This run uses the ASAP7 PDK with modified .lib files. The gates' delay, capacitance and power values were changed, so the results differ from those of the original ASAP7. The other PDK files (.lef, .gds, wire RC) are unchanged.

File: config.mk
export PLATFORM = asap7
export DESIGN_NAME = ip_tx_arbiter
export DESIGN_NICKNAME = d
export VERILOG_FILES = /design/src/rtl/ip_tx_arbiter.sv
export SDC_FILE = /design/constraint.sdc
export NUM_CORES = 1
export LEC_CHECK = 0
export ABC_AREA = 1
export CAP_MARGIN = 20
export CELL_PAD_IN_SITES_DETAIL_PLACEMENT = 1
export CELL_PAD_IN_SITES_GLOBAL_PLACEMENT = 1
export CORE_UTILIZATION = 31
export CORNER = TC
export DETAILED_ROUTE_END_ITERATION = 16
export DONT_BUFFER_PORTS = 1
export GPL_TIMING_DRIVEN = 0
export PLACE_DENSITY_LB_ADDON = 0.15
export RECOVER_POWER = 25
export SLEW_MARGIN = 0
export SYNTH_ARGS = -nofsm -noshare
export SYNTH_HDL_FRONTEND = slang
export SYNTH_SLANG_ARGS = --single-unit
export TC_NLDM_LIB_FILES = /design/modified/asap7sc7p5t_AO_RVT_TT_nldm_211120.lib /design/modified/asap7sc7p5t_INVBUF_RVT_TT_nldm_220122.lib /design/modified/asap7sc7p5t_OA_RVT_TT_nldm_211120.lib /design/modified/asap7sc7p5t_SIMPLE_RVT_TT_nldm_211120.lib /design/modified/asap7sc7p5t_SEQ_RVT_TT_nldm_220123.lib
File: constraint.sdc
# times in ps, capacitances in fF
create_clock -name clk -period 760 [get_ports clk]
set_clock_uncertainty 15 [all_clocks]
set_input_delay 76 -clock clk [delete_from_list [all_inputs] [get_ports clk]]
set_output_delay 76 -clock clk [all_outputs]
set_load 1 [all_outputs]
File: src/rtl/ip_tx_arbiter.sv
// Two-requester round-robin arbiter in front of a single ip_send engine.
// Sequences start/length, routes data requests, and adds an inter-frame gap and a watchdog.
module ip_tx_arbiter #(
  parameter int unsigned IFG_CYCLES     = 12,
  parameter int unsigned MAX_BYTES      = 1472,
  parameter int unsigned TIMEOUT_CYCLES = 4096
) (
  input  logic        clk,
  input  logic        rst_n,
  input  logic        req0_start_en,
  input  logic [10:0] req0_byte_num,
  input  logic [31:0] req0_data,
  output logic        req0_tx_req,
  output logic        req0_tx_done,
  input  logic        req1_start_en,
  input  logic [10:0] req1_byte_num,
  input  logic [31:0] req1_data,
  output logic        req1_tx_req,
  output logic        req1_tx_done,
  output logic        ip_tx_start_en,
  output logic [10:0] ip_tx_byte_num,
  output logic [31:0] ip_tx_data,
  input  logic        ip_tx_req,
  input  logic        ip_tx_done,
  output logic        err_len,
  output logic        err_timeout,
  output logic        grant
);

  localparam int unsigned LEN_W   = 11;
  localparam int unsigned DATA_W  = 32;
  localparam int unsigned CNT_MAX = (TIMEOUT_CYCLES > IFG_CYCLES) ? TIMEOUT_CYCLES : IFG_CYCLES;
  localparam int unsigned CNT_W   = $clog2(CNT_MAX + 1);

  localparam logic [LEN_W-1:0] MAX_LEN  = LEN_W'(MAX_BYTES);
  localparam logic [CNT_W-1:0] IFG_LAST = CNT_W'(IFG_CYCLES - 1);
  localparam logic [CNT_W-1:0] TO_LAST  = CNT_W'(TIMEOUT_CYCLES - 1);

  typedef enum logic [1:0] {S_IDLE, S_START, S_SEND, S_GAP} state_t;

  state_t             r_state;
  logic [1:0]         r_en;
  logic [1:0]         r_en_d;
  logic [LEN_W-1:0]   r_bn0;
  logic [LEN_W-1:0]   r_bn1;
  logic [LEN_W-1:0]   r_len0;
  logic [LEN_W-1:0]   r_len1;
  logic [1:0]         r_pending;
  logic               r_err_len;
  logic               r_grant;
  logic               r_rr;
  logic [LEN_W-1:0]   r_byte_num;
  logic               r_start_en;
  logic               r_done0;
  logic               r_done1;
  logic               r_err_to;
  logic [CNT_W-1:0]   r_cnt;

  logic [1:0] w_rise;
  logic [1:0] w_len_ok;
  logic [1:0] w_new;
  logic [1:0] w_bad;
  logic       w_done_hit;
  logic       w_to_hit;
  logic       w_end;
  logic [1:0] w_clr;
  logic       w_pick;
  logic       w_send;
  logic       w_active;

  // Request side: sampled level/length, rise detection, legality, pending flags
  assign w_rise      = r_en & ~r_en_d;
  assign w_len_ok[0] = (r_bn0 != '0) && (r_bn0 <= MAX_LEN);
  assign w_len_ok[1] = (r_bn1 != '0) && (r_bn1 <= MAX_LEN);
  assign w_new       = w_rise & ~r_pending & w_len_ok;
  assign w_bad       = w_rise & ~r_pending & ~w_len_ok;

  assign w_send      = (r_state == S_SEND);
  assign w_active    = (r_state == S_START) || w_send;
  assign w_done_hit  = w_send && ip_tx_done;
  assign w_to_hit    = w_send && !ip_tx_done && (r_cnt == TO_LAST);
  assign w_end       = w_done_hit || w_to_hit;
  assign w_clr       = w_end ? (r_grant ? 2'b10 : 2'b01) : 2'b00;
  assign w_pick      = (r_pending == 2'b11) ? r_rr : r_pending[1];

  always_ff @(posedge clk or negedge rst_n) begin
    if (!rst_n) begin
      r_en      <= '0;
      r_en_d    <= '0;
      r_bn0     <= '0;
      r_bn1     <= '0;
      r_len0    <= '0;
      r_len1    <= '0;
      r_pending <= '0;
      r_err_len <= 1'b0;
    end else begin
      r_en      <= {req1_start_en, req0_start_en};
      r_en_d    <= r_en;
      r_bn0     <= req0_byte_num;
      r_bn1     <= req1_byte_num;
      r_pending <= (r_pending & ~w_clr) | w_new;
      r_err_len <= |w_bad;
      if (w_new[0]) r_len0 <= r_bn0;
      if (w_new[1]) r_len1 <= r_bn1;
    end
  end

  // Grant sequencer; one counter serves both the watchdog and the gap
  always_ff @(posedge clk or negedge rst_n) begin
    if (!rst_n) begin
      r_state    <= S_IDLE;
      r_grant    <= 1'b0;
      r_rr       <= 1'b0;
      r_byte_num <= '0;
      r_start_en <= 1'b0;
      r_done0    <= 1'b0;
      r_done1    <= 1'b0;
      r_err_to   <= 1'b0;
      r_cnt      <= '0;
    end else begin
      r_start_en <= 1'b0;
      r_done0    <= 1'b0;
      r_done1    <= 1'b0;
      r_err_to   <= 1'b0;
      case (r_state)
        S_IDLE: begin
          if (|r_pending) begin
            r_grant    <= w_pick;
            r_byte_num <= w_pick ? r_len1 : r_len0;
            r_start_en <= 1'b1;
            r_state    <= S_START;
          end
        end
        S_START: begin
          r_cnt   <= '0;
          r_state <= S_SEND;
        end
        S_SEND: begin
          if (w_end) begin
            r_done0    <= ~r_grant;
            r_done1    <= r_grant;
            r_err_to   <= w_to_hit;
            r_rr       <= ~r_grant;
            r_byte_num <= '0;
            r_cnt      <= '0;
            r_state    <= S_GAP;
          end else begin
            r_cnt <= r_cnt + CNT_W'(1);
          end
        end
        S_GAP: begin
          if (r_cnt == IFG_LAST) begin
            r_cnt   <= '0;
            r_state <= S_IDLE;
          end else begin
            r_cnt <= r_cnt + CNT_W'(1);
          end
        end
        default: r_state <= S_IDLE;
      endcase
    end
  end

  // Data-path routing to/from the granted requester is combinational
  assign ip_tx_data     = w_active ? (r_grant ? req1_data : req0_data) : DATA_W'(0);
  assign req0_tx_req    = w_send && !r_grant && ip_tx_req;
  assign req1_tx_req    = w_send &&  r_grant && ip_tx_req;

  assign ip_tx_start_en = r_start_en;
  assign ip_tx_byte_num = r_byte_num;
  assign req0_tx_done   = r_done0;
  assign req1_tx_done   = r_done1;
  assign err_len        = r_err_len;
  assign err_timeout    = r_err_to;
  assign grant          = r_grant;

endmodule

File: asap7_excerpts/config.mk
# Some lines of asap7/config.mk
# The design's config.mk overrides what is set with ?=.
export DONT_USE_CELLS          = *x1p*_ASAP7* *xp*_ASAP7*
export DONT_USE_CELLS          += SDF* ICG*
export IO_PLACER_H             ?= M4
export IO_PLACER_V             ?= M5
export MIN_ROUTING_LAYER       ?= M2
export MIN_CLK_ROUTING_LAYER   ?= M4
export MAX_ROUTING_LAYER       ?= M7
File: asap7_excerpts/tech.lef
# Some lines of asap7/lef/asap7_tech_1x_201209.lef
LAYER M2
  TYPE ROUTING ;
  DIRECTION HORIZONTAL ;
  WIDTH 0.018 ;
  PITCH 0.045 0.036 ;
END M2
LAYER M3
  TYPE ROUTING ;
  DIRECTION VERTICAL ;
  PITCH 0.036 ;
  WIDTH 0.018 ;
END M3
LAYER M4
  TYPE ROUTING ;
  DIRECTION HORIZONTAL ;
  PITCH 0.048 ;
  WIDTH 0.024 ;
END M4
LAYER M5
  TYPE ROUTING ;
  DIRECTION VERTICAL ;
  PITCH 0.048 ;
  WIDTH 0.024 ;
END M5
LAYER M6
  TYPE ROUTING ;
  DIRECTION HORIZONTAL ;
  PITCH 0.064 ;
  WIDTH 0.032 ;
END M6
LAYER M7
  TYPE ROUTING ;
  DIRECTION VERTICAL ;
  PITCH 0.064 ;
  WIDTH 0.032 ;
  TYPE ROUTING ;
  DIRECTION VERTICAL ;
END M7
# Some lines of asap7/lef/asap7sc7p5t_28_R_1x_220121a.lef
SITE asap7sc7p5t
  CLASS CORE ;
  SIZE 0.054 BY 0.270 ;
END asap7sc7p5t
File: asap7_excerpts/setRC.tcl
# Some lines of asap7/setRC.tcl
# kohm/um and fF/um, for estimates until the routed wires are extracted.
set_layer_rc -layer M2 -resistance 4.62311E-02 -capacitance 1.84542E-01
set_layer_rc -layer M3 -resistance 3.63251E-02 -capacitance 1.53955E-01
set_layer_rc -layer M4 -resistance 2.03083E-02 -capacitance 1.89434E-01
set_layer_rc -layer M5 -resistance 1.93005E-02 -capacitance 1.71593E-01
set_layer_rc -layer M6 -resistance 1.18619E-02 -capacitance 1.76146E-01
set_layer_rc -layer M7 -resistance 1.25311E-02 -capacitance 1.47030E-01
set_wire_rc -signal -resistance 3.23151E-02 -capacitance 1.73323E-01
set_wire_rc -clock -resistance 5.13971E-02 -capacitance 1.44549E-01
File: asap7_excerpts/modified/cells.lib
/* modified .lib: these are not the original PDK's values */
/* An excerpt, not the whole library; the values are the modified ones that the flow read. It holds,
   for a selection of cell families, the type with the most instances after synthesis of run 1. It
   also covers part of the worst setup path after layout of run 1. Some of that path's arcs have
   their delay table, with only the index points near the path's slews and loads. Where several
   tables fit an arc's edges, the slowest sets its delay; tables that set no delay on this path are
   left out. The other tables are samples, cut to their first index points. All files have the units
   and conditions of the first. Everything else is left out. */
/* /design/modified/asap7sc7p5t_AO_RVT_TT_nldm_211120.lib (modified) */
library (asap7sc7p5t_AO_RVT_TT_nldm_211120) {
  delay_model : table_lookup;
  capacitive_load_unit (1,ff);
  leakage_power_unit : "1pW";
  time_unit : "1ps";
  voltage_unit : "1V";
  input_threshold_pct_fall : 50;
  input_threshold_pct_rise : 50;
  nom_voltage : 0.7;
  output_threshold_pct_fall : 50;
  output_threshold_pct_rise : 50;
  slew_lower_threshold_pct_fall : 10;
  slew_lower_threshold_pct_rise : 10;
  slew_upper_threshold_pct_fall : 90;
  slew_upper_threshold_pct_rise : 90;
  lu_table_template (delay_template_7x7_x1) {
    variable_1 : input_net_transition;
    variable_2 : total_output_net_capacitance;
  }
  cell (AO21x1_ASAP7_75t_R) {
    area : 0.08748;
    leakage_power () {
      value : 66.7332;
    }
    pin (Y) {
      direction : output;
      function : "(A1 * A2) + (B)";
      timing () {
        related_pin : "A1";
        timing_sense : positive_unate;
        timing_type : combinational;
        cell_rise (delay_template_7x7_x1) {
          index_1 ("5, 10, 20");
          index_2 ("0.72, 1.44");
          values ( \
            "14.4725, 17.3131", \
            "15.4342, 18.2734", \
            "17.2006, 20.0428" \
          );
        }
      }
    }
    pin (A1) {
      direction : input;
      capacitance : 0.622748;
    }
    pin (A2) {
      direction : input;
      capacitance : 0.638422;
    }
    pin (B) {
      direction : input;
      capacitance : 0.639225;
    }
  }
}
/* /design/modified/asap7sc7p5t_INVBUF_RVT_TT_nldm_220122.lib (modified) */
library (asap7sc7p5t_INVBUF_RVT_TT_nldm_211120) {
  lu_table_template (delay_template_7x7_x1) {
    variable_1 : input_net_transition;
    variable_2 : total_output_net_capacitance;
  }
  cell (BUFx2_ASAP7_75t_R) {
    area : 0.0729;
    leakage_power () {
      value : 98.2267;
    }
    pin (Y) {
      direction : output;
      function : "A";
      timing () {
        related_pin : "A";
        timing_sense : positive_unate;
        timing_type : combinational;
        cell_rise (delay_template_7x7_x1) {
          index_1 ("20, 40");
          index_2 ("2.88, 5.76, 11.52");
          values ( \
            "19.1363, 23.6513, 32.2799", \
            "23.28, 27.8422, 36.5077" \
          );
        }
      }
    }
    pin (A) {
      direction : input;
      capacitance : 0.65182;
    }
  }
  cell (INVx1_ASAP7_75t_R) {
    area : 0.04374;
    leakage_power () {
      value : 35.8112;
    }
    pin (Y) {
      direction : output;
      function : "!A";
      timing () {
        related_pin : "A";
        timing_sense : negative_unate;
        timing_type : combinational;
        cell_rise (delay_template_7x7_x1) {
          index_1 ("5, 10");
          index_2 ("2.88, 5.76");
          values ( \
            "12.7719, 22.12", \
            "14.1966, 23.5652" \
          );
        }
      }
    }
    pin (A) {
      direction : input;
      capacitance : 0.675722;
    }
  }
}
/* /design/modified/asap7sc7p5t_OA_RVT_TT_nldm_211120.lib (modified) */
library (asap7sc7p5t_OA_RVT_TT_nldm_211120) {
  lu_table_template (delay_template_7x7_x1) {
    variable_1 : input_net_transition;
    variable_2 : total_output_net_capacitance;
  }
  cell (OAI21x1_ASAP7_75t_R) {
    area : 0.11664;
    leakage_power () {
      value : 91.0553;
    }
    pin (Y) {
      direction : output;
      function : "(!A1 * !A2) + (!B)";
      timing () {
        related_pin : "A1";
        timing_sense : negative_unate;
        timing_type : combinational;
        cell_rise (delay_template_7x7_x1) {
          index_1 ("5, 10");
          index_2 ("0.72, 1.44");
          values ( \
            "11.2614, 14.3677", \
            "12.915, 16.0524" \
          );
        }
      }
    }
    pin (A1) {
      direction : input;
      capacitance : 1.19027;
    }
    pin (A2) {
      direction : input;
      capacitance : 1.01917;
    }
    pin (B) {
      direction : input;
      capacitance : 1.33824;
    }
  }
}
/* /design/modified/asap7sc7p5t_SIMPLE_RVT_TT_nldm_211120.lib (modified) */
library (asap7sc7p5t_SIMPLE_RVT_TT_nldm_211120) {
  lu_table_template (delay_template_7x7_x1) {
    variable_1 : input_net_transition;
    variable_2 : total_output_net_capacitance;
  }
  power_lut_template (power_template_7x7_x1) {
    variable_1 : input_transition_time;
    variable_2 : total_output_net_capacitance;
  }
  cell (AND2x2_ASAP7_75t_R) {
    area : 0.08748;
    leakage_power () {
      value : 103.352;
    }
    pin (Y) {
      direction : output;
      function : "(A * B)";
      timing () {
        related_pin : "A";
        timing_sense : positive_unate;
        timing_type : combinational;
        cell_rise (delay_template_7x7_x1) {
          index_1 ("10, 20, 40");
          index_2 ("1.44, 2.88");
          values ( \
            "16.0504, 18.828", \
            "17.8454, 20.6182", \
            "20.7966, 23.6158" \
          );
        }
      }
      internal_power () {
        related_pin : "B";
        rise_power (power_template_7x7_x1) {
          index_1 ("5, 10");
          index_2 ("1.44, 2.88, 5.76");
          values ( \
            "0.201362, 0.210478, 0.219812", \
            "0.197472, 0.206488, 0.216037" \
          );
        }
      }
    }
    pin (A) {
      direction : input;
      capacitance : 0.517159;
    }
    pin (B) {
      direction : input;
      capacitance : 0.563165;
    }
  }
  cell (NAND2x1_ASAP7_75t_R) {
    area : 0.08748;
    leakage_power () {
      value : 56.566;
    }
    pin (Y) {
      direction : output;
      function : "(!A) + (!B)";
      timing () {
        related_pin : "A";
        timing_sense : negative_unate;
        timing_type : combinational;
        cell_rise (delay_template_7x7_x1) {
          index_1 ("5, 10");
          index_2 ("0.72, 1.44, 2.88");
          values ( \
            "8.19791, 10.5396, 15.107", \
            "9.55307, 11.9717, 16.5238" \
          );
        }
      }
    }
    pin (A) {
      direction : input;
      capacitance : 1.28724;
    }
    pin (B) {
      direction : input;
      capacitance : 1.28743;
    }
  }
  cell (NOR2x1_ASAP7_75t_R) {
    area : 0.08748;
    leakage_power () {
      value : 42.6727;
    }
    pin (Y) {
      direction : output;
      function : "(!A * !B)";
      timing () {
        related_pin : "A";
        timing_sense : negative_unate;
        timing_type : combinational;
        cell_rise (delay_template_7x7_x1) {
          index_1 ("5, 10, 20");
          index_2 ("0.72, 1.44");
          values ( \
            "6.55228, 8.53302", \
            "7.6138, 9.61018", \
            "9.2992, 11.5207" \
          );
        }
      }
      internal_power () {
        related_pin : "B";
        rise_power (power_template_7x7_x1) {
          index_1 ("5, 10, 20");
          index_2 ("0.72, 1.44, 2.88");
          values ( \
            "0.278259, 0.283712, 0.287631", \
            "0.269437, 0.277828, 0.280156", \
            "0.26338, 0.267851, 0.272819" \
          );
        }
      }
    }
    pin (A) {
      direction : input;
      capacitance : 1.00136;
    }
    pin (B) {
      direction : input;
      capacitance : 1.01718;
    }
  }
  cell (OR3x1_ASAP7_75t_R) {
    area : 0.08748;
    leakage_power () {
      value : 44.4539;
    }
    pin (Y) {
      direction : output;
      function : "(A) + (B) + (C)";
      timing () {
        related_pin : "A";
        timing_sense : positive_unate;
        timing_type : combinational;
        cell_rise (delay_template_7x7_x1) {
          index_1 ("5, 10, 20");
          index_2 ("0.72, 1.44");
          values ( \
            "8.91415, 10.9645", \
            "10.0369, 12.0834", \
            "11.9631, 14.0146" \
          );
        }
      }
    }
    pin (A) {
      direction : input;
      capacitance : 0.597424;
    }
    pin (B) {
      direction : input;
      capacitance : 0.558593;
    }
    pin (C) {
      direction : input;
      capacitance : 0.558881;
    }
  }
  cell (TIEHIx1_ASAP7_75t_R) {
    area : 0.04374;
    leakage_power () {
      value : 0.377038;
    }
    pin (H) {
      direction : output;
      function : "1";
    }
  }
  cell (XNOR2x2_ASAP7_75t_R) {
    area : 0.16038;
    pin (Y) {
      direction : output;
      function : "(A * B) + (!A * !B)";
      timing () {
        related_pin : "A";
        timing_sense : negative_unate;
        timing_type : combinational;
        when : "!B";
        cell_fall (delay_template_7x7_x1) {
          index_1 ("40, 80, 160");
          index_2 ("1.44, 2.88");
          values ( \
            "39.7443, 43.0751", \
            "45.7472, 49.0654", \
            "54.1532, 57.481" \
          );
        }
      }
    }
    pin (A) {
      direction : input;
      capacitance : 1.17691;
    }
    pin (B) {
      direction : input;
      capacitance : 1.13782;
    }
  }
  cell (XOR2x2_ASAP7_75t_R) {
    area : 0.16038;
    leakage_power () {
      value : 141.184;
    }
    pin (Y) {
      direction : output;
      function : "(A * !B) + (!A * B)";
    }
    pin (A) {
      direction : input;
      capacitance : 1.11421;
    }
    pin (B) {
      direction : input;
      capacitance : 1.17616;
    }
  }
}
/* /design/modified/asap7sc7p5t_SEQ_RVT_TT_nldm_220123.lib (modified) */
library (asap7sc7p5t_SEQ_RVT_TT_nldm_220123) {
  lu_table_template (delay_template_7x7) {
    variable_1 : input_net_transition;
    variable_2 : total_output_net_capacitance;
  }
  power_lut_template (passive_power_template_7x1) {
    variable_1 : input_transition_time;
  }
  cell (DFFASRHQNx1_ASAP7_75t_R) {
    area : 0.37908;
    leakage_power () {
      value : 112.536;
    }
    pin (QN) {
      direction : output;
      function : "IQN";
      timing () {
        related_pin : "CLK";
        timing_sense : non_unate;
        timing_type : rising_edge;
        cell_rise (delay_template_7x7) {
          index_1 ("5, 10, 20");
          index_2 ("2.88, 5.76");
          values ( \
            "70.8517, 86.2285", \
            "72.7361, 88.1139", \
            "76.4024, 91.7747" \
          );
        }
      }
    }
    pin (CLK) {
      direction : input;
      capacitance : 0.476786;
      internal_power () {
        when : "(!D * !RESETN * !SETN * !QN)";
        rise_power (passive_power_template_7x1) {
          index_1 ("5, 10, 20");
          values ( \
            "0.331097, 0.327494, 0.321443" \
          );
        }
      }
    }
    pin (D) {
      direction : input;
      capacitance : 0.578529;
    }
    pin (RESETN) {
      direction : input;
      capacitance : 0.761984;
    }
    pin (SETN) {
      direction : input;
      capacitance : 1.11183;
    }
    ff (IQN,IQNN) {
      clear : "!SETN";
      clocked_on : "CLK";
      next_state : "!D";
      preset : "!RESETN";
    }
  }
}
The following results are with the modified .lib, not the original.
**Use of the excerpt's cells after synthesis of run 1**

Cells by type:

| cell | count | area (um2) |
|---|---|---|
| INVx1 | 86 | 3.762 |
| DFFASRHQNx1 | 83 | 31.464 |
| NOR2x1 | 72 | 6.299 |
| AND2x2 | 67 | 5.861 |
| AO21x1 | 48 | 4.199 |
| BUFx2 | 17 | 1.239 |
| NAND2x1 | 12 | 1.050 |
| OR3x1 | 11 | 0.962 |
| XOR2x2 | 6 | 0.962 |
| OAI21x1 | 3 | 0.350 |
| XNOR2x2 | 1 | 0.160 |
| TIEHIx1 | 1 | 0.044 |
| other types (20) | 126 | 17.890 |
| total | 533 | 74.241 |

**Worst setup path after layout of run 1, arc by arc**

Extracted parasitics: loads include the wires, and delays are computed at the effective capacitance, not at the whole load.

- Path type: register to output
- Launch clock arrival: 47.8 ps

Arcs:

| cell | arc | edge in and out | wire delay to the input (ps) | input slew (ps) | output load (fF) | arc delay (ps) | arrival at the output (ps) |
|---|---|---|---|---|---|---|---|
| DFFASRHQNx1 | CLK->QN | rise->rise | 0.0 | 18.6 | 5.56 | 89.8 | 137.6 |
| XNOR2x2 | A->Y | rise->fall | 0.6 | 69.1 | 0.71 | 42.4 | 180.6 |
| INVx1 | A->Y | fall->rise | 0.0 | 9.5 | 4.26 | 18.2 | 198.9 |
| BUFx2 | A->Y | rise->rise | 0.7 | 34.0 | 6.44 | 27.2 | 226.7 |
| AND2x2 | A->Y | rise->rise | 0.9 | 25.5 | 1.59 | 18.9 | 246.5 |

- Arrival time: 246.7 ps
- Required time: 669.0 ps
- Setup slack: 422.3 ps

The following results are with the modified .lib, not the original.
==> results.tsv, run 1 <==
metric	value	unit
synthToLayoutAreaGrowth	13.8	%
antennaDiodeCount	0	
ant_nets	0	
path_class	flop to output port	
cp-end-kind	output port	
setup_tns	0	ps
ios	143	
drv_cap	0	
post_cts.repair.setup_buffers	0	
dp_hpwl	1.16	mm
track_usage	0.0584	
synth_seq_area_share	0.424	
cp.required	669	ps
p_per_area	8710	nW/um2
tightest_slew	301	ps
grt_pass1_wl	2.28	mm
switching_share	0.384	
place.gp.congestion	0.535	
power.share.combinational	0.554	
drt_iter0_markers	69	
power.switching	283	uW
cpPeakStageDelay	90	ps
num_rows	57	
drt_wl_total	1.44	mm
clock_power_share	0.130	
drive_above_1_share	0.294	
io_buffers	0	
slew_viol_final	0	
htreeDepth	3	
die_h	17.5	um
hold_ws	4.84	ps
yosys_warnings	1	
die-area	305	um2
insertion_delay	49	ps
grt_max_degree	84	
dr.pass1.iters	2	
nets	743	
max_freq	2960	MHz
drc	0	
vias	4343	
leakagePower	29.3	nW
die_x	17.5	um
clkTransAtPathRegs	21	ps
hold_class	primary input to flop	
rsz0062_at_grt	false	
min_period_over_period	0.444	
power.internal	453	uW
core_area	238	um2
cp.arrival	247	ps
status	finished clean	
cts_made_buffers	9	
grt_overflow_total	0	
synth_seq_cells	83	
slowest_stage	DFFASRHQNx1	
grt_pass1_vias	4391	
path_cells	XNOR2x2 -> INVx1 -> BUFx2 -> AND2x2	
worstReg2RegStart	r_state[1]	
netlist_instances	533	
hold_path.startpoint	req1_byte_num[9]	
path_max_fanout	10	
wl_per_cell	1.86	um
maxSlewHeadroom	0.0590	
ctsHoldBuffers	25	
peakVddDrop	2.81	mV
finalHoldViolCount	0	
via_per_inst	5.64	
cts_sinks	83	
crit_start	r_state[1]	
start_util	0.312	
setup.worst_path.start_class	flop	
synth.area.top_cells	DFFASRHQNx1 42%, NOR3x1 8.6%, NOR2x1 8.5%	
synthesis.area	74.2	um2
synth_cell_types	32	
synth_top_area_share	0.424	
ys.flop_type	DFFASRHQNx1	
async_flop_share	1.00	
seqPwrFrac	0.316	
setup_viol	0	
synth_top_cell_by_area	DFFASRHQNx1	
postSynthAreaPerCell	0.139	um2
cts-root-buf	BUFx4	
post-route-min-period	338	ps
max-clock-path-buffers	2	
tritoncts	built	
[flip-flops by register name, summed over array words and instances, names as in the netlist, 2 cells and up]
register and cells:
r_cnt 13, ip_tx_byte_num 11, r_len0 11, r_pending 2, r_en_d 2, r_bn1 11, r_bn0 11, r_state 2
r_len1 11, r_en 2
[synthesized netlist by cell type, types with 3 or more instances]
master,instances
XOR2x2,6
BUFx2,17
NOR2x1,72
OAI21x1,3
NOR2x2,35
BUFx12f,3
AND2x2,67
INVx1,86
AO21x1,48
NAND2x2,3
OR2x2,6
AND3x1,7
AOI21x1,16
DFFASRHQNx1,83
NAND2x1,12
NOR3x1,40
OR3x1,11
[kinds of logic after synthesis]
group / after synthesis / synth area share
compound gates: 69 / 0.0892
flops: 83 / 0.424
simple gates: 259 / 0.381
xor+xnor: 7 / 0.0151
other cells: 1 / 0.000589
buf+inv: 114 / 0.0901
[worst paths after layout]
path                                      to  slack [ps]  cells past startpoint
min                                 r_bn1[9]           5                      1
min in group asynchronous  ip_tx_byte_num[5]          55                      1
max                           ip_tx_data[25]         422                      4
max in group asynchronous          r_en_d[1]         603                      1
max reg2reg                ip_tx_byte_num[5]         485                      8
min reg2reg                        r_en_d[0]          38                      1
[per-layer routing]
layer / routed length (um) / track usage / share of wire
M5: 34 / 0.0141 / 0.024
M2: 588 / 0.131 / 0.41
M3: 655 / 0.115 / 0.46
M6: 0 / 0 / 0
M4: 157 / 0.0258 / 0.11
M7: 0 / 0 / 0
[placed cells by master, fill, tap and decap left out, drive strengths merged]
cell type	n
AND3	8
BUF	61
NAND2	15
NOR2	107
TIEHI	83
AOI21	16
DFFASRHQN	83
OR2	6
INV	94
AND4	1
OAI21	3
OA21	2
NOR3	42
AO21	48
XOR2	6
AND2	68
OR4	1
XNOR2	1
OR3	11
[worst max-delay path, delay by kind of cell, from the launching register on]
kind | cells | cell delay (ps)
flops | 1 | 90
buf+inv | 2 | 45
simple gates | 1 | 19
xor+xnor | 1 | 42
[power by group through the flow]
| stage | Clock (mW) | Sequential [mW] | Combinational [mW] |
|---|---|---|---|
| floorplan | 0 | 0.234 | 0.372 |
| global placement | 0 | 0.237 | 0.405 |
| detailed placement | 0 | 0.237 | 0.407 |
| CTS | 0.0980 | 0.233 | 0.415 |
| global route | 0.102 | 0.236 | 0.431 |
| finish | 0.0956 | 0.233 | 0.408 |
[metrics by stage]
stage | setup WS [ps] | instances | cell area (um2) | utilization | power [mW]
floorplan | 489 | 615 | 77.8 | - | 0.606
global placement | 476 | 729 | 81.2 | 0.341 | 0.642
detailed placement | 475 | 729 | 81.2 | 0.341 | 0.645
CTS | 418 | 770 | 84.6 | 0.356 | 0.746
global route | 408 | 770 | 84.5 | 0.356 | 0.768
finish | 422 | 770 | 84.5 | 0.356 | 0.736
[layout make-up]
class | count | area (um2)
repair buffers | 25 | 1.82
flip-flops and latches | 83 | 31.5
inverters | 90 | 4.17
plain buffers | 24 | 2.52
clock buffers | 12 | 1.24
well taps | 114 | 3.32
clock inverters | 4 | 0.306
tie cells | 83 | 3.63
fillers | 1385 | 153
multi-input cells | 335 | 36.0
Note: power is estimated with default switching activity, not from simulation.
==> inputs of run 2 (changes only) <==
--- a/config.mk
+++ b/config.mk
@@ -5,7 +5,7 @@
 export SDC_FILE = /design/constraint.sdc
 export NUM_CORES = 1
 export LEC_CHECK = 0
-export ABC_AREA = 1
+export ABC_AREA = 0
 export CAP_MARGIN = 20
 export CELL_PAD_IN_SITES_DETAIL_PLACEMENT = 1
 export CELL_PAD_IN_SITES_GLOBAL_PLACEMENT = 1
==> constraint.sdc (replaced) <==
# times in ps, capacitances in fF
create_clock -name clk -period 290 [get_ports clk]
set_clock_uncertainty 15 [all_clocks]
set_input_delay 29 -clock clk [delete_from_list [all_inputs] [get_ports clk]]
set_output_delay 29 -clock clk [all_outputs]
set_load 1 [all_outputs]
The following results are with the modified .lib, not the original.
==> results.tsv, run 2 <==
metric	value	unit
drive_above_1_share	0.466	
post-route-util	0.414	
layout_commonest_cell	BUFx2	
die_h	16.0	um
max_freq	3570	MHz
synth_seq_cells	83	
vias	4391	
ys.flop_type	DFFASRHQNx1	
crit_start	r_cnt[7]	
setup_viol	0	
cp-end-kind	flop	
largest_register	r_cnt	
m4_usage	0.0268	
hold_class	primary input to flop	
min_to	r_bn0[3]	
setup.worst_path.start_class	flop	
grt_max_degree	84	
wl_per_cell	1.97	um
slew_viol_final	0	
synth_top_area_share	0.515	
maxSlewHeadroom	0.0724	
gr-usage-m3	0.130	
drt_iter0_markers	82	
tritoncts	built	
p_per_area	20200	nW/um2
grt_pass1_wl	2.30	mm
rsz0062_at_grt	false	
antennaDiodeCount	0	
via_per_inst	5.96	
dr.pass1.iters	4	
hold_path.startpoint	req0_byte_num[3]	
r2r_setup_slack	10	ps
ant_nets	0	
grt_overflow_total	0	
hold_depth	5	
synthesis.area	61.1	um2
path_max_fanout	10	
synth_cell_types	29	
reg2reg_depth	6	
finalWorstSetupSlack	9.78	ps
cp.arrival	296	ps
cts_sinks	83	
yosysMostFrequentCell	AND2x2	
max-clock-path-buffers	2	
track_usage	0.0695	
die-area	257	um2
pre_cts_ws	5.11	ps
min_period_over_period	0.966	
power.switching	524	uW
grtUsagem2	0.166	
netlist_instances	402	
die_x	16.0	um
peakVddDrop	5.43	mV
nets	722	
dp_hpwl	1.03	mm
place.gp.congestion	0.539	
layout_common_cells	145 x BUFx2, 105 x AND2x2, 83 x DFFASRHQNx1, 83 x TIEHIx1, 48 x AO21x1	
drc	0	
leakagePower	34.5	nW
synth_commonest_cells	105 x AND2x2, 83 x DFFASRHQNx1, 48 x AO21x1	
synthToLayoutAreaGrowth	30.5	%
synth.area.top_cells	DFFASRHQNx1 52%, AND2x2 15%, AO21x1 6.9%	
largest_reg_flops	13	
power.internal	1.09	mW
drv_cap	0	
ios	143	
clock_power_share	0.197	
cp.required	306	ps
setup_tns	0	ps
busiest_layer	M2	
grt_pass1_vias	4310	
async_flop_share	1.00	
start_util	0.317	
switching_share	0.326	
r2r-end	r_state[0]	
drt_wl_total	1.45	mm
cts_made_buffers	9	
yosys_warnings	1	
clkTransAtPathRegs	22	ps
status	finished clean	
tightest_slew	297	ps
htreeDepth	3	
postSynthAreaPerCell	0.152	um2
seqPwrFrac	0.360	
finalHoldViolCount	0	
worstReg2RegStart	r_cnt[7]	
insertion_delay	49	ps
io_buffers	0	
synth_top_cell_by_area	DFFASRHQNx1	
path_class	flop to flop	
synth_seq_area_share	0.515	
power.share.combinational	0.443	
num_rows	51	
cts-root-buf	BUFx4	
post-route-min-period	280	ps
core_area	193	um2
[run 2: kinds of logic after synthesis]
logic type | count (synthesis) | synth area share
compound gates | 103 | 0.181
buf+inv | 47 | 0.0468
xor+xnor | 6 | 0.0158
flops | 83 | 0.515
other cells | 1 | 0.000716
simple gates | 162 | 0.240
[run 2: cell type report]
type | instances | area (um2)
tie | 83 | 3.63
clock inverter | 3 | 0.292
sequential | 83 | 31.5
clock buffer | 13 | 1.74
buffer | 20 | 1.68
tap | 102 | 2.97
inverter | 27 | 1.20
fill | 1211 | 113
timing repair buffer | 135 | 10.0
multi-input combinational | 271 | 26.7
[run 2: worst max path at each step]
stage                            end  slack, ps
after floorplan            r_cnt[11]         19
after global placement     r_cnt[11]          6
after detailed placement   r_cnt[11]          5
after CTS                  r_cnt[11]          3
after global routing      r_state[0]        0.6
final                     r_state[0]         10
[run 2: metrics by stage]
step / power (mW) / hold WS [ps] / cells / instance area, um2
CTS: 1.61 / -17.9 / 724 / 78.8
global placement: 1.24 / -7.67 / 586 / 67.6
floorplan: 1.17 / -9.07 / 484 / 64.6
global route: 1.67 / 3.98 / 737 / 79.7
finish: 1.61 / 8.09 / 737 / 79.7
detailed placement: 1.25 / -7.45 / 586 / 67.6
[run 2: critical path, cell delays in order, from the launching register on]
cell and delay, ps:
DFFASRHQNx1 90, OR3x1 25, OR3x2 30, OAI21x1 29
AO21x1 35, BUFx6f 23, OR2x2 14
[run 2: per-layer routing]
layer	vias to the layer above	routed length (um)
M6	0	0
M5	0	40
M2	2422	625
M3	219	647
M7	-	0
M4	37	136
M1	1713	-
[run 2: power groups by stage]
stage                     Sequential, mW  Clock, mW  Combinational [mW]
after floorplan                    0.586          0               0.587
after detailed placement           0.600          0               0.649
after global placement             0.598          0               0.646
after global routing               0.586      0.332               0.751
after CTS                          0.585      0.321               0.709
final                              0.580      0.317               0.713
[run 2: repair_timing]
item,CTS,global route
endpoints found under the setup margin,28,12
cloned,0,0
setup buffers,1,5
hold endpoints to repair,112,4
hold buffers,121,8
==> inputs of run 3 (changes only) <==
--- a/config.mk
+++ b/config.mk
@@ -5,7 +5,7 @@
 export SDC_FILE = /design/constraint.sdc
 export NUM_CORES = 1
 export LEC_CHECK = 0
-export ABC_AREA = 0
+export ABC_AREA = 1
 export CAP_MARGIN = 20
 export CELL_PAD_IN_SITES_DETAIL_PLACEMENT = 1
 export CELL_PAD_IN_SITES_GLOBAL_PLACEMENT = 1
The following results are with the modified .lib, not the original.
==> results.tsv, run 3 (synthesis results as in run 1) <==
metric	value	unit
hold_class	primary input to flop	
r2r_setup_slack	22	ps
htreeDepth	3	
power.share.combinational	0.568	
largest_register	r_cnt	
ios	143	
insertion_delay	49	ps
die-area	305	um2
grt_overflow_total	0	
wl_per_cell	1.81	um
io_buffers	0	
cp.arrival	230	ps
maxSlewHeadroom	0.0244	
max_freq	3650	MHz
vias	4839	
dp_hpwl	1.16	mm
grt_pass1_wl	2.57	mm
status	finished clean	
num_rows	57	
die_x	17.5	um
largest_reg_flops	13	
post-route-util	0.389	
p_per_area	21400	nW/um2
ant_nets	0	
drv_cap	0	
wl_m3	736	um
drt_wl_total	1.59	mm
tightest_slew	312	ps
post-route-min-period	274	ps
setup_tns	0	ps
finalHoldViolCount	0	
clock_power_share	0.127	
start_util	0.312	
dr.pass1.iters	2	
cp.required	246	ps
drive_above_1_share	0.394	
cts_sinks	83	
die_h	17.5	um
layout_commonest_cell	BUFx2	
max-clock-path-buffers	2	
fillerInstances	1487	
tritoncts	built	
slew_viol_final	0	
m4WireLength	162	um
power.switching	753	uW
maxUsedRoutingLayer	M5	
cts-root-buf	BUFx4	
clkTransAtPathRegs	19	ps
drc	0	
antennaDiodeCount	0	
switching_share	0.380	
final_area	92.5	um2
min_period_over_period	0.945	
leakagePower	34.9	nW
power.internal	1.23	mW
cp-end-kind	output port	
seqPwrFrac	0.305	
rsz0062_at_grt	false	
place.gp.congestion	0.535	
peakVddDrop	7.43	mV
track_usage	0.0654	
layout_common_cells	147 x BUFx2, 85 x INVx1, 83 x DFFASRHQNx1, 83 x TIEHIx1, 72 x NOR2x1	
path_max_fanout	10	
setup.worst_path.start_class	flop	
via_per_inst	5.52	
grt_max_degree	84	
drt_iter0_markers	69	
core_area	238	um2
grt_pass1_vias	4949	
wirelength_m2	660	um
dpl_cell_area	81.2	um2
cts_made_buffers	9	
setup_viol	0	
nets	850	
synthToLayoutAreaGrowth	24.6	%
path_class	flop to output port	
-- run 3: cell count changes in the layout (fill, tap and decap cells not counted), sizes merged, moves of 5 or more --
cell | previous run | this run
NOR2 | 4 | 107
INV | 30 | 94
NOR3 | 1 | 42
AND2 | 105 | 68
OAI22 | 11 | 0
AOI21 | 25 | 16
NAND2 | 6 | 15
OAI21 | 11 | 3
AND3 | 15 | 8
OR4 | 7 | 1
AND4 | 6 | 1
-- run 3: metrics by stage --
stage | total power [mW] | hold WS, ps | setup slack, ps | cells
after CTS | 2.00 | 2.64 | 5.44 | 876
after global placement | 1.68 | -7.03 | 18.6 | 729
final | 1.98 | 3.91 | 15.9 | 877
after global routing | 2.07 | 3.27 | 5.85 | 877
after floorplan | 1.59 | -9.07 | 36.0 | 615
after detailed placement | 1.69 | -7.05 | 16.8 | 729
-- run 3: repair_timing --
| action | 4_1_cts | 5_1_grt |
|---|---|---|
| hold buffers | 128 | 1 |
| setup buffers | 3 | 0 |
| endpoints found under the hold margin | 118 | 4 |
| endpoints found under the setup margin | 30 | 27 |
-- run 3: final cells by class --
| class | count | area (um2) | share of cell area |
|---|---|---|---|
| plain buffers | 24 | 2.52 | 0.0273 |
| clock buffers | 12 | 1.24 | 0.0134 |
| clock inverters | 4 | 0.306 | 0.00331 |
| inverters | 90 | 4.18 | 0.0452 |
| multi-input cells | 335 | 36.0 | 0.390 |
| flip-flops and latches | 83 | 31.5 | 0.340 |
| well taps | 114 | 3.32 | 0.0359 |
| tie cells | 83 | 3.63 | 0.0393 |
| repair buffers | 132 | 9.77 | 0.106 |
-- run 3: power by group through the flow --
| stage | clock network [mW] | logic (mW) | registers [mW] |
|---|---|---|---|
| after detailed placement | 0 | 1.07 | 0.622 |
| after global placement | 0 | 1.06 | 0.621 |
| after global routing | 0.267 | 1.19 | 0.611 |
| after floorplan | 0 | 0.975 | 0.612 |
| final | 0.252 | 1.13 | 0.605 |
| after CTS | 0.257 | 1.14 | 0.606 |
-- run 3: final timing paths --
check                                start           endpoint  cells after the start
worst min register to register     r_en[1]          r_en_d[1]                      1
worst min-delay path            ip_tx_done       req1_tx_done                      4
worst max-delay path            r_state[1]        req1_tx_req                      4
min in group asynchronous            rst_n  ip_tx_byte_num[2]                      5
max in group asynchronous            rst_n           r_bn1[8]                      5
worst max register to register  r_state[1]  ip_tx_byte_num[5]                      9
-- run 3: per-layer routing --
metal	track usage	vias to the layer above
M3	0.132	180
M6	0	0
M1	-	1986
M4	0.0261	28
M5	0.0132	0
M2	0.148	2645
M7	0	-
-- run 3: worst max-delay path, stage by stage, from the launching register on --
cell and delay (ps):
DFFASRHQNx1 77, BUFx3 24, NOR2x1 22, BUFx2 32, AND3x1 25
